==> src/rtl/apb_master_bridge.sv <==
// apb_master_bridge: single-outstanding host request -> APB SETUP/ACCESS initiator.
// Decodes the slave slot from addr[15:12] within a 64 KiB window at BASE_ADDR,
// waits on the selected PREADY with a bounded timeout, and returns rdata/err
// with a one-cycle done pulse. All outputs are registered.
//
// Ports:
//   PCLK, PRESET          clock (rising edge), asynchronous active-low reset
//   req, write, addr,     host request; sampled only when idle
//   wdata
//   busy                  high from the cycle after acceptance until done
//   done, rdata, err      one-cycle completion pulse with read data / error flag
//   PADDR, PWRITE, PWDATA APB address, direction, write data (latched request)
//   PSEL, PENABLE         one-hot slave select, APB enable
//   PRDATA, PREADY        flattened per-slave read data (32 bits/slot), per-slave ready
module apb_master_bridge #(
  parameter int unsigned NUM_SLAVES = 4,
  parameter logic [31:0] BASE_ADDR  = 32'h1000_0000,
  parameter int unsigned TIMEOUT    = 16
) (
  input  logic                       PCLK,
  input  logic                       PRESET,
  input  logic                       req,
  input  logic                       write,
  input  logic [31:0]                addr,
  input  logic [31:0]                wdata,
  output logic                       busy,
  output logic                       done,
  output logic [31:0]                rdata,
  output logic                       err,
  output logic [31:0]                PADDR,
  output logic                       PWRITE,
  output logic [NUM_SLAVES-1:0]      PSEL,
  output logic                       PENABLE,
  output logic [31:0]                PWDATA,
  input  logic [32*NUM_SLAVES-1:0]   PRDATA,
  input  logic [NUM_SLAVES-1:0]      PREADY
);

  localparam int unsigned CntW = $clog2(TIMEOUT);
  localparam logic [CntW-1:0] CntMax = CntW'(TIMEOUT - 1);

  typedef enum logic [1:0] {StIdle, StSetup, StAccess, StResp} state_e;

  state_e          state_q;
  logic [CntW-1:0] cnt_q;
  logic [3:0]      idx_q;
  logic            dec_err_q;

  logic [3:0]            dec_idx;
  logic                  mapped;
  logic [NUM_SLAVES-1:0] dec_sel;
  logic                  sel_ready;
  logic [31:0]           sel_rdata;

  assign dec_idx = addr[15:12];
  assign mapped  = (addr[31:16] == BASE_ADDR[31:16]) && ({28'd0, dec_idx} < NUM_SLAVES);

  always_comb begin
    dec_sel = '0;
    for (int i = 0; i < NUM_SLAVES; i++) begin
      dec_sel[i] = mapped && (dec_idx == 4'(i));
    end
  end

  // Only the latched slot's ready/data are ever looked at.
  always_comb begin
    sel_ready = 1'b0;
    sel_rdata = '0;
    for (int i = 0; i < NUM_SLAVES; i++) begin
      if (idx_q == 4'(i)) begin
        sel_ready = PREADY[i];
        sel_rdata = PRDATA[32*i +: 32];
      end
    end
  end

  always_ff @(posedge PCLK or negedge PRESET) begin
    if (!PRESET) begin
      state_q   <= StIdle;
      cnt_q     <= '0;
      idx_q     <= '0;
      dec_err_q <= 1'b0;
      busy      <= 1'b0;
      done      <= 1'b0;
      rdata     <= '0;
      err       <= 1'b0;
      PADDR     <= '0;
      PWRITE    <= 1'b0;
      PSEL      <= '0;
      PENABLE   <= 1'b0;
      PWDATA    <= '0;
    end else begin
      done <= 1'b0;
      unique case (state_q)
        StIdle: begin
          if (req) begin
            PADDR  <= addr;
            PWRITE <= write;
            PWDATA <= wdata;
            idx_q  <= dec_idx;
            busy   <= 1'b1;
            if (mapped) begin
              PSEL    <= dec_sel;
              state_q <= StSetup;
            end else begin
              // Decode error: no bus activity, complete from RESP.
              err       <= 1'b1;
              rdata     <= '0;
              dec_err_q <= 1'b1;
              state_q   <= StResp;
            end
          end
        end
        StSetup: begin
          PENABLE <= 1'b1;
          state_q <= StAccess;
        end
        StAccess: begin
          if (sel_ready) begin
            PSEL    <= '0;
            PENABLE <= 1'b0;
            rdata   <= PWRITE ? 32'd0 : sel_rdata;
            err     <= 1'b0;
            done    <= 1'b1;
            busy    <= 1'b0;
            cnt_q   <= '0;
            state_q <= StResp;
          end else if (cnt_q == CntMax) begin
            PSEL    <= '0;
            PENABLE <= 1'b0;
            rdata   <= '0;
            err     <= 1'b1;
            done    <= 1'b1;
            busy    <= 1'b0;
            cnt_q   <= '0;
            state_q <= StResp;
          end else begin
            cnt_q <= cnt_q + CntW'(1);
          end
        end
        StResp: begin
          cnt_q <= '0;
          if (dec_err_q) begin
            // Decode errors hold busy for one cycle before done, so the host
            // always sees busy before the completion pulse.
            dec_err_q <= 1'b0;
            err       <= 1'b1;
            rdata     <= '0;
            done      <= 1'b1;
            busy      <= 1'b0;
          end else begin
            state_q <= StIdle;
          end
        end
        default: state_q <= StIdle;
      endcase
    end
  end

endmodule

==> config.mk <==
export PLATFORM = ihp-sg13g2
export DESIGN_NAME = apb_master_bridge
export DESIGN_NICKNAME = d
export VERILOG_FILES = /design/src/rtl/apb_master_bridge.sv
export SDC_FILE = /design/constraint.sdc
export NUM_CORES = 1
export LEC_CHECK = 0
export BUFFER_PORTS_ARGS = -buffer_cell sg13g2_buf_4
export CORE_MARGIN = 20
export CORE_UTILIZATION = 35
export CTS_BUF_LIST = sg13g2_buf_8 sg13g2_buf_16
export DETAILED_ROUTE_END_ITERATION = 10
export MAX_ROUTING_LAYER = Metal4
export SYNTH_ARGS = -nofsm -noshare
export SYNTH_HDL_FRONTEND = slang
export SYNTH_SLANG_ARGS = --single-unit
==> constraint.sdc <==
create_clock -name PCLK -period 2.55 [get_ports PCLK]
set_clock_uncertainty 0.1 [all_clocks]
set_input_delay 0.1275 -clock PCLK [delete_from_list [all_inputs] [get_ports PCLK]]
set_output_delay 0.1275 -clock PCLK [all_outputs]
set_load 0.005 [all_outputs]
==> out/metrics.csv, run 1 <==
stage,metric,value,unit
cts,htreeDepth,4,
power_and_ir_drop,power_density,511,nW/um^2
place,dp.cells,739,
hold_path,whs_endpoint,rdata[17],
cells_and_area,syn2layout_area_growth,63.4,%
floorplan,num_tap_cells,0,
synth,ys_seq_area_frac,0.561,
global_route,grt_pass1_vias,5224,
setup_path,cp-start-kind,flip-flop,
cts,clock-root-buffer,buf_8,
cts,cts_sinks,112,
setup_path,cp_common_cell,buf_1,
cells_and_area,post-route-cell-area,16000,um^2
setup_path,cp_cell_sequence,"buf_1, buf_1, buf_1, buf_1, buf_4",
floorplan,die_h,207,um
hold_path,min-delay-start,PRDATA[17],
setup_path,cp_top_family,buffers and inverters,
synth,synth_seq_cells,112,
place,placed_area,14200,um^2
setup_path,worstPathMaxFanout,8,
hold_path,hp-class,in -> reg,
setup_path,path_class,reg -> out,
sta,setup_tns,0,ps
outcome,outcome,"finished, violations left",
synth,synth_cell_types,29,
synth,syn_inst,414,
sta,fin_crit_sh,0.815,
floorplan,fp.coreArea,27200,um^2
sta,max_freq,481,MHz
setup_path,critPathCaptureType,primary output,
route,drc,0,
hold_path,holdPathStages,4,
global_route,grt_max_degree,17,
cells_and_area,final_nets,1025,
floorplan,rows,43,
synth,ys_warn_count,1,
synth,synth_area,9790,um^2
sta,drv_fanout,1,
cts,clkSlewWorstSetupHoldPaths,30,ps
synth,synth_comb_area_leader,multiplexers,
sta,setup_ws,472,ps
setup_path,rr_endpoint,rdata[4],
setup_path,cp.required,2320,ps
place,gp_congestion,0.717,
synth,synth_area_leader_cell,dfrbpq_1,
synth,synth.top_cell.area_share,0.561,
power_and_ir_drop,max-vdd-ir-drop,14000,uV
global_route,grt_pass1_wl,41.6,mm
floorplan,ios,305,
synth,avgSynthCellArea,23.6,um^2
synth,yosys.area_share.simple,0.0671,
route,via_count,4639,
setup_path,reg2reg_slack,650,ps
global_route,gr-total-overflow,0,
floorplan,start_util,0.360,
synth,synth-compound-area-share,0.0563,
cells_and_area,fillers,1339,
sta,rsz0062_at_grt,false,
setup_path,cp_num_buf_inv,5,
synth,synth.area.top_cells,"dfrbpq_1 56%, mux4_1 12%, mux2_1 12%, o21ai_1 3.8%, nand2_1 3.0%",
global_route,grt_use_total,0.123,
sta,setup-violations-final,0,
route,firstDrtPassIters,4,
sta,tightest_slew,327,ps
sta,post-route-min-period,2080,ps
cts,clockBufferDepth,2,
cts,cts_inserted_buffers,17,
power_and_ir_drop,leakagePower,868,nW
cells_and_area,stdcell_count,823,
place,dp_hpwl,23.7,mm
sta,slew_violations,0,
run,cap_violations,0,
place,place.port_buffers,304,
global_route,antenna_found_initial,0,
place,preCtsSetupSlack,643,ps
route,viasPerCell,5.64,
setup_path,slowest_delay,330,ps
setup_path,cpMaxStageDelayCell,buf_1,
route,ant_nets,0,
route,wl_per_cell,34.9,um
route,routed_wl,28.7,mm
setup_path,rr_worst_depth,7,
cts,cts_resized,0,
cells_and_area,drive_gt1_frac,0.399,
synth,syn_nets,614,
sta,relSlewSlack,0.869,
cts,clock_latency,300,ps
setup_path,crit_cells,5,
sta,hold_viol,0,
cts,cts_tree,built,
outcome,violations,max-fanout violations,
route,initialDrtViolationCount,226,
setup_path,arrival,1850,ps
synth,synth_mux_area_frac,0.249,
setup_path,r2r_start,PADDR[13],
cells_and_area,n_antenna_cell,0,
synth,synth_xor_area_frac,0,
floorplan,die_x,207,um
floorplan,die_area,42900,um^2
power_and_ir_drop,totalPowerFinal,8.18,mW
[logic make-up (layout without fill, tap and decap cells)]
| family | after synthesis | count (layout) |
|---|---|---|
| flip-flops | 112 | 112 |
| buffers and inverters | 72 | 481 |
| multiplexers | 99 | 99 |
| AO/OA/AOI/OAI | 57 | 57 |
| AND/OR/NAND/NOR | 74 | 74 |
[area by class of cell]
| type | count | area (um^2) | area share |
|---|---|---|---|
| repair buffers | 422 | 5890 | 0.368 |
| flip-flops and latches | 112 | 5490 | 0.343 |
| multi-input cells | 230 | 3640 | 0.228 |
| clock buffers | 17 | 749 | 0.0469 |
| inverters | 42 | 229 | 0.0143 |
[cell usage after synthesis (all sizes together)]
master and instances:
a22oi 4, nor4 4, nand3b 2, and2 5, dfrbpq 112, nor2 5, nor2b 2, nor3 3
mux4 32, and4 2, mux2 67, and3 1, a21o 6, nand4 2, nand3 4, a21oi 6
buf 30, o21ai 41, or4 1, nand2b 3, nand2 40, inv 42
[registers in the layout, summed over array words and instances, names as in the netlist]
signal,cells
rdata,32
dec_err_q,1
err,1
done,1
PWDATA,32
PADDR,32
PSEL,4
PWRITE,1
busy,1
state_q,2
PENABLE,1
cnt_q,4
[worst register-to-register path, stage delays in order (launching register included)]
cell and delay (ps):
dfrbpq_1 280, buf_1 260, buf_1 260, buf_1 330, buf_1 270, mux4_1 180, nand2_1 50, o21ai_1 50
[metal layers]
layer,vias to the layer above,part of all wire,routed length [um],GRT usage
Metal5,-,0,0,-
Metal4,0,0.012,332,0.00178
Metal3,59,0.39,11300,0.123
Metal2,2184,0.59,17100,0.243
Metal1,2396,-,-,-
[worst max-delay path by stage]
stage                   start  slack, ps         to
floorplan           PADDR[13]       1220   rdata[0]
global placement    PADDR[13]        710   rdata[2]
detailed placement  PADDR[13]        640   rdata[0]
CTS                 PADDR[13]        440  PADDR[13]
global route        PADDR[13]        320  PADDR[13]
finish              PADDR[13]        470  PADDR[13]
[through the flow]
step	hold WS [ps]	utilization
floorplan	125	-
global placement	183	0.521
detailed placement	182	0.521
CTS	47.3	0.589
global route	53.6	0.589
finish	69.7	0.589
[where the power goes]
group | internal (mW) | switching [mW]
logic | 1.86 | 1.06
registers | 3.53 | 0.316
clock network | 0.939 | 0.476
[cells in the final DEF, fill, tap and decap left out]
cell type	netlist	routed
nor4_2	2	2
inv_1	42	42
nand3b_1	2	2
nor3_1	3	3
nor2_2	2	2
nor4_1	2	2
buf_4	4	305
mux4_1	32	32
nand2b_1	3	3
buf_1	14	49
buf_2	7	1
and2_1	5	5
mux2_1	67	67
buf_8	1	1
a21oi_1	5	5
buf_16	4	16
dfrbpq_1	112	112
o21ai_1	41	41
a22oi_1	4	4
or4_1	1	1
dlygate4sd3_1	0	67
nand3_1	4	4
a21o_1	6	6
and3_1	1	1
nand4_1	2	2
nand2_1	40	40
nor2_1	3	3
a21oi_2	1	1
and4_1	2	2
nor2b_1	2	2
[what timing repair did]
item	4_1_cts	5_1_grt
hold buffers	67	0
setup buffers	0	0
hold endpoints to repair	72	0
Note: power is estimated with default switching activity, not from simulation.
==> run 2, diff against run 1 <==
- clock period: 2.55 -> 2 ns (I/O delays scaled with it)
==> run 2 against run 1 <==
Against the previous run: the flow still finishes with violations (max-fanout violations); utilization up 0.24 points; wire length fell by 0.77%; critical path depth grew 1; total power grew 28%; final cell count increased by 0.85%; worst hold slack worse by 25 ps; global-route usage down 0.051 points; sequential cell count is the same; sequential share of layout area decreased by 0.14 points; clock-buffer cell count is the same; final area grew 0.41%; largest cell class unchanged.
==> out/metrics.csv, run 2 (synthesized netlist as in run 1, its figures left out) <==
stage,metric,value,unit
setup_path,critPathCaptureType,flip-flop,
cts,cts_sinks,112,
setup_path,reg2reg_slack,360,ps
setup_path,cp-start-kind,flip-flop,
sta,slew_violations,0,
route,drc,0,
route,initialDrtViolationCount,134,
route,firstDrtPassIters,4,
sta,rsz0062_at_grt,false,
sta,relSlewSlack,0.843,
cts,clock-root-buffer,buf_8,
sta,drv_fanout,1,
cts,clock_latency,300,ps
run,cap_violations,0,
cells_and_area,regArea,5490,um^2
setup_path,path_class,reg -> reg,
global_route,antenna_found_initial,0,
power_and_ir_drop,leakagePower,865,nW
sta,setup-violations-final,0,
route,routed_wl,28.5,mm
setup_path,slowest_delay,310,ps
setup_path,arrival,1720,ps
route,ant_nets,0,
setup_path,worstPathMaxFanout,8,
cells_and_area,layout_commonest_cell,buf_4,
power_and_ir_drop,totalPowerFinal,10.4,mW
setup_path,cp_common_cell,buf_1,
route,via_count,4661,
floorplan,rows,43,
cells_and_area,reg_top3,"PADDR: 32 flops, PWDATA: 32 flops, rdata: 32 flops",
place,dp_hpwl,23.6,mm
cts,cts_inserted_buffers,17,
place,gp_congestion,0.721,
floorplan,die_h,207,um
setup_path,rr_endpoint,rdata[4],
sta,max_freq,610,MHz
cells_and_area,drive_gt1_frac,0.399,
cts,clkSlewWorstSetupHoldPaths,30,ps
hold_path,min-delay-start,PRDATA[27],
setup_path,cpMaxStageDelayCell,dfrbpq_1,
setup_path,cp_cell_sequence,"buf_2, buf_1, buf_1, mux4_1, nand2_1, o21ai_1",
floorplan,die_area,42900,um^2
power_and_ir_drop,max-vdd-ir-drop,12800,uV
setup_path,r2r_start,PADDR[12],
global_route,grt_max_degree,17,
route,wl_per_cell,34.3,um
global_route,grt_pass1_wl,41.2,mm
outcome,violations,max-fanout violations,
floorplan,fp.coreArea,27200,um^2
sta,hold_viol,0,
floorplan,die_x,207,um
hold_path,hp-class,in -> reg,
floorplan,ios,305,
sta,holdWs,44.4,ps
outcome,outcome,"finished, violations left",
cells_and_area,utilization,0.591,
hold_path,holdPathStages,4,
global_route,grt_pass1_vias,5145,
cts,clockBufferDepth,2,
setup_path,rr_worst_depth,6,
cells_and_area,syn2layout_area_growth,64.1,%
global_route,gr-total-overflow,0,
cts,htreeDepth,4,
power_and_ir_drop,power_density,650,nW/um^2
cells_and_area,n_antenna_cell,0,
cts,cts_tree,built,
route,viasPerCell,5.62,
hold_path,whs_endpoint,rdata[27],
cells_and_area,fillers,1317,
cts,cts_resized,0,
cells_and_area,final_nets,1032,
place,place.port_buffers,304,
sta,post-route-min-period,1640,ps
global_route,grt_use_total,0.122,
cells_and_area,final_cell_mix,"304 x buf_4, 112 x dfrbpq_1, 67 x mux2_1, 67 x dlygate4sd3_1, 53 x buf_1",
cells_and_area,multi_input_area,3640,um^2
sta,fin_crit_sh,0.820,
sta,tightest_slew,393,ps
floorplan,start_util,0.360,
floorplan,num_tap_cells,0,
sta,setup_tns,0,ps
setup_path,cp.required,2080,ps
-- run 2: changes by cell type in the layout (fill, tap and decap cells not counted) --
| cell | delta |
|---|---|
| buf_1 | +4 |
| buf_8 | +1 |
| buf_4 | -1 |
| buf_2 | +3 |
-- run 2: how the worst max path moves through the flow --
stage                          from         to  slack [ps]  depth (start not counted)
final                     PADDR[12]   rdata[4]         360                          6
after global routing      PADDR[13]  rdata[31]         260                          7
after CTS                 PADDR[12]   rdata[4]         350                          6
after detailed placement  PADDR[12]   rdata[4]         350                          6
after global placement    PADDR[12]  rdata[27]         380                          6
after floorplan           PADDR[13]   rdata[0]         670                          9
-- run 2: cell type report --
type | count | area share
Inverter | 42 | 0.0142
Sequential cell | 112 | 0.342
Timing Repair Buffer | 429 | 0.371
Multi-Input combinational cell | 230 | 0.227
Clock buffer | 17 | 0.0467
-- run 2: metal layers --
layer | vias up | part of all wire | global-route usage | routed length (um)
Metal5 | - | 0 | - | 0
Metal4 | 0 | 0.013 | 0.00178 | 382
Metal3 | 43 | 0.39 | 0.121 | 11300
Metal2 | 2203 | 0.59 | 0.244 | 16900
Metal1 | 2415 | - | - | -
-- run 2: where the power goes --
part | switching [mW] | total [mW] | internal, mW
Sequential | 0.416 | 4.91 | 4.50
Clock | 0.600 | 1.80 | 1.20
Combinational | 1.34 | 3.73 | 2.39
Total | 2.36 | 10.4 | 8.09
-- run 2: stage by stage --
| stage | area (um^2) | setup WS (ps) | instances |
|---|---|---|---|
| after floorplan | 9790 | 673 | 414 |
| after global placement | 14200 | 380 | 746 |
| after detailed placement | 14200 | 347 | 746 |
| after CTS | 16100 | 351 | 830 |
| after global routing | 16100 | 256 | 830 |
| final | 16100 | 360 | 830 |
-- run 2: worst max-delay path: cells and delay by family (launching register included) --
| family | cells | cell delay (ps) |
|---|---|---|
| buf+inv | 3 | 730 |
| mux | 1 | 290 |
| flops | 1 | 310 |
| simple gates | 1 | 50 |
| compound gates | 1 | 40 |
-- run 2: what timing repair did --
action | CTS | global route
hold buffers | 67 | 0
hold endpoints to repair | 69 | 0
setup buffers | 0 | 0
==> run 3, diff against run 2 <==
- ABC_AREA: not set -> 1
- PLACE_DENSITY: not set -> 0.66
- clock period: 2 -> 1.39 ns (I/O delays scaled with it)
==> run 3 against run 2 <==
Against the previous run: the flow still finishes with violations (max-fanout violations); utilization grew 2.1 points; die area grew 1.9%; area after synthesis grew 2.4%; critical endpoint is now rdata[16]; largest cell class unchanged; largest power group unchanged.
==> out/metrics.csv, run 3 <==
stage,metric,value,unit
setup_path,cp-start-kind,flip-flop,
setup_path,slowest_delay,190,ps
cells_and_area,final_cell_mix,"309 x buf_4, 109 x dfrbpq_1, 88 x dlygate4sd3_1, 71 x buf_1, 65 x a22oi_1",
synth,synth_comb_area_leader,simple AND/OR/NAND/NOR gates,
synth,synth_cell_types,23,
global_route,grt_pass1_wl,47.5,mm
floorplan,rows,44,
synth,synthFlopType,dfrbpq_1,
setup_path,arrival,1390,ps
synth,synth_area_leader_cell,dfrbpq_1,
cells_and_area,drive_gt1_frac,0.428,
cells_and_area,n_antenna_cell,0,
power_and_ir_drop,max-vdd-ir-drop,29500,uV
floorplan,die_area,43800,um^2
sta,hold_viol,0,
global_route,gr-total-overflow,0,
cts,cts_inserted_buffers,17,
cells_and_area,final_nets,1213,
synth,synth_area,10000,um^2
cts,cts_tree,built,
global_route,grt_max_degree,17,
floorplan,num_tap_cells,0,
sta,post-route-min-period,1320,ps
synth,synth_xor_area_frac,0.00145,
setup_path,cpMaxStageDelayCell,dfrbpq_2,
synth,synth.area.top_cells,"dfrbpq_1 55%, mux2_1 9.2%, a22oi_1 7.0%, nand2_2 6.6%, nand2_1 4.6%",
synth,yosys.area_share.simple,0.197,
route,viasPerCell,5.56,
sta,relSlewSlack,0.907,
run,cap_violations,0,
synth,ys_seq_area_frac,0.548,
route,firstDrtPassIters,5,
floorplan,ios,305,
floorplan,start_util,0.357,
sta,setup-violations-final,0,
place,place.port_buffers,304,
sta,tightest_slew,233,ps
sta,holdWs,3.89,ps
setup_path,cp_cell_sequence,"nor2_2, buf_1, nand4_1, nand2_1, nor2_2, nand3_1, nand4_1, buf_8, buf_4, nand2_1, nand2_1",
setup_path,critPathCaptureType,flip-flop,
synth,synth_common_cells,"112 x dfrbpq_1, 65 x a22oi_1, 64 x nand2_1, 61 x nand2_2, 51 x mux2_1",
route,drc,0,
cts,clock-root-buffer,buf_8,
synth,avgSynthCellArea,18.9,um^2
floorplan,die_h,209,um
global_route,grt_use_total,0.132,
floorplan,die_x,209,um
cts,clkSlewWorstSetupHoldPaths,30,ps
synth,syn_nets,730,
synth,synth_mux_area_frac,0.0924,
cells_and_area,syn2layout_area_growth,71.7,%
cts,clock_latency,290,ps
outcome,outcome,"finished, violations left",
global_route,grt_pass1_vias,6190,
synth,syn_inst,530,
power_and_ir_drop,power_density,783,nW/um^2
synth,synth.top_cell.area_share,0.548,
setup_path,cp_common_cell,nand2_1,
cells_and_area,reg_top3,"PADDR: 32 flops, PWDATA: 32 flops, rdata: 32 flops",
cells_and_area,layout_commonest_cell,buf_4,
setup_path,cp.required,1460,ps
route,initialDrtViolationCount,197,
sta,max_freq,760,MHz
hold_path,hp-class,in -> reg,
sta,slew_violations,0,
setup_path,worstPathMaxFanout,7,
sta,drv_fanout,1,
cts,clockBufferDepth,2,
place,gp_congestion,0.853,
setup_path,reg2reg_slack,70,ps
power_and_ir_drop,leakagePower,876,nW
place,placed_area,14800,um^2
route,routed_wl,32.1,mm
synth,synth-compound-area-share,0.0930,
sta,setup_ws,73.8,ps
synth,synth_seq_cells,112,
place,dp_hpwl,25.8,mm
cells_and_area,utilization,0.612,
route,via_count,5620,
route,ant_nets,0,
floorplan,fp.coreArea,28100,um^2
cts,htreeDepth,4,
route,wl_per_cell,31.7,um
global_route,antenna_found_initial,0,
cts,cts_sinks,112,
place,preCtsSetupSlack,-53.1,ps
sta,fin_crit_sh,0.947,
synth,synth_most_common_cell,dfrbpq_1,
synth,ys_warn_count,1,
setup_path,path_class,reg -> reg,
cells_and_area,post-route-cell-area,17200,um^2
outcome,violations,max-fanout violations,
sta,rsz0062_at_grt,true,
==> run 3: changes by cell type after synthesis, moves of 16 or more <==
cell and change:
nand3_1 +33, nand2_1 +24, o21ai_1 -35, a22oi_1 +61
inv_1 -16, nor2_1 +16, mux2_1 -16, mux4_1 -32
nand2_2 +61
==> run 3: worst paths after layout <==
kind                             start         end  depth (start not counted)
min in group asynchronous       PRESET  PWDATA[27]                          2
hold / removal             PRDATA[123]   rdata[27]                          5
setup / recovery             PADDR[15]   rdata[16]                         11
max in group asynchronous       PRESET   rdata[10]                          4
hold reg to reg              rdata[10]   rdata[10]                          2
setup reg to reg             PADDR[15]   rdata[16]                         11
==> run 3: worst max-delay path, delay by kind of cell (launching register included) <==
family                 cells  cell delay [ps]
DFF                        1              190
and+or+nand+nor            8              580
buffers and inverters      3              310
==> run 3: timing repair <==
item / in CTS / in global routing
endpoints found under the setup margin: 13 / 39
resized for setup: 4 / 23
cloned: 0 / 0
setup buffers: 2 / 8
hold buffers: 88 / 0
pin swaps: 1 / 10
hold endpoints to repair: 90 / 0
==> run 3: final cells by class <==
type	count	area (um^2)
multi-input cells	354	3860
flip-flops and latches	112	5490
repair buffers	500	6950
clock buffers	17	749
inverters	28	156
fillers	1356	10900
==> run 3: metrics by stage <==
stage                     power (mW)  std cells  setup TNS, ps
after floorplan                 8.47        530              0
after global placement          10.4        896          -19.2
after detailed placement        10.5        896           -325
after CTS                       13.3       1003              0
after global routing            14.1       1011           -947
final                           13.5       1011              0
==> run 3: per-layer routing <==
metal	global-route usage	routed length, um	vias to the layer above
Metal4	0.00111	257	0
Metal3	0.170	16200	59
Metal5	-	0	-
Metal2	0.215	15600	2650
Metal1	-	-	2911
==> run 3: cell families (layout without fill, tap and decap cells) <==
kind of cell | count (synthesis) | count (layout)
AO/OA/AOI/OAI | 90 | 90
XOR/XNOR | 1 | 1
buffers and inverters | 64 | 545
flip-flops | 112 | 112
multiplexers | 51 | 51
AND/OR/NAND/NOR | 212 | 212
==> run 3: power by group <==
| group | switching (mW) | total (mW) | internal (mW) |
|---|---|---|---|
| Sequential | 0.479 | 6.40 | 5.92 |
| Combinational | 1.82 | 4.45 | 2.63 |
| Clock | 0.896 | 2.62 | 1.72 |
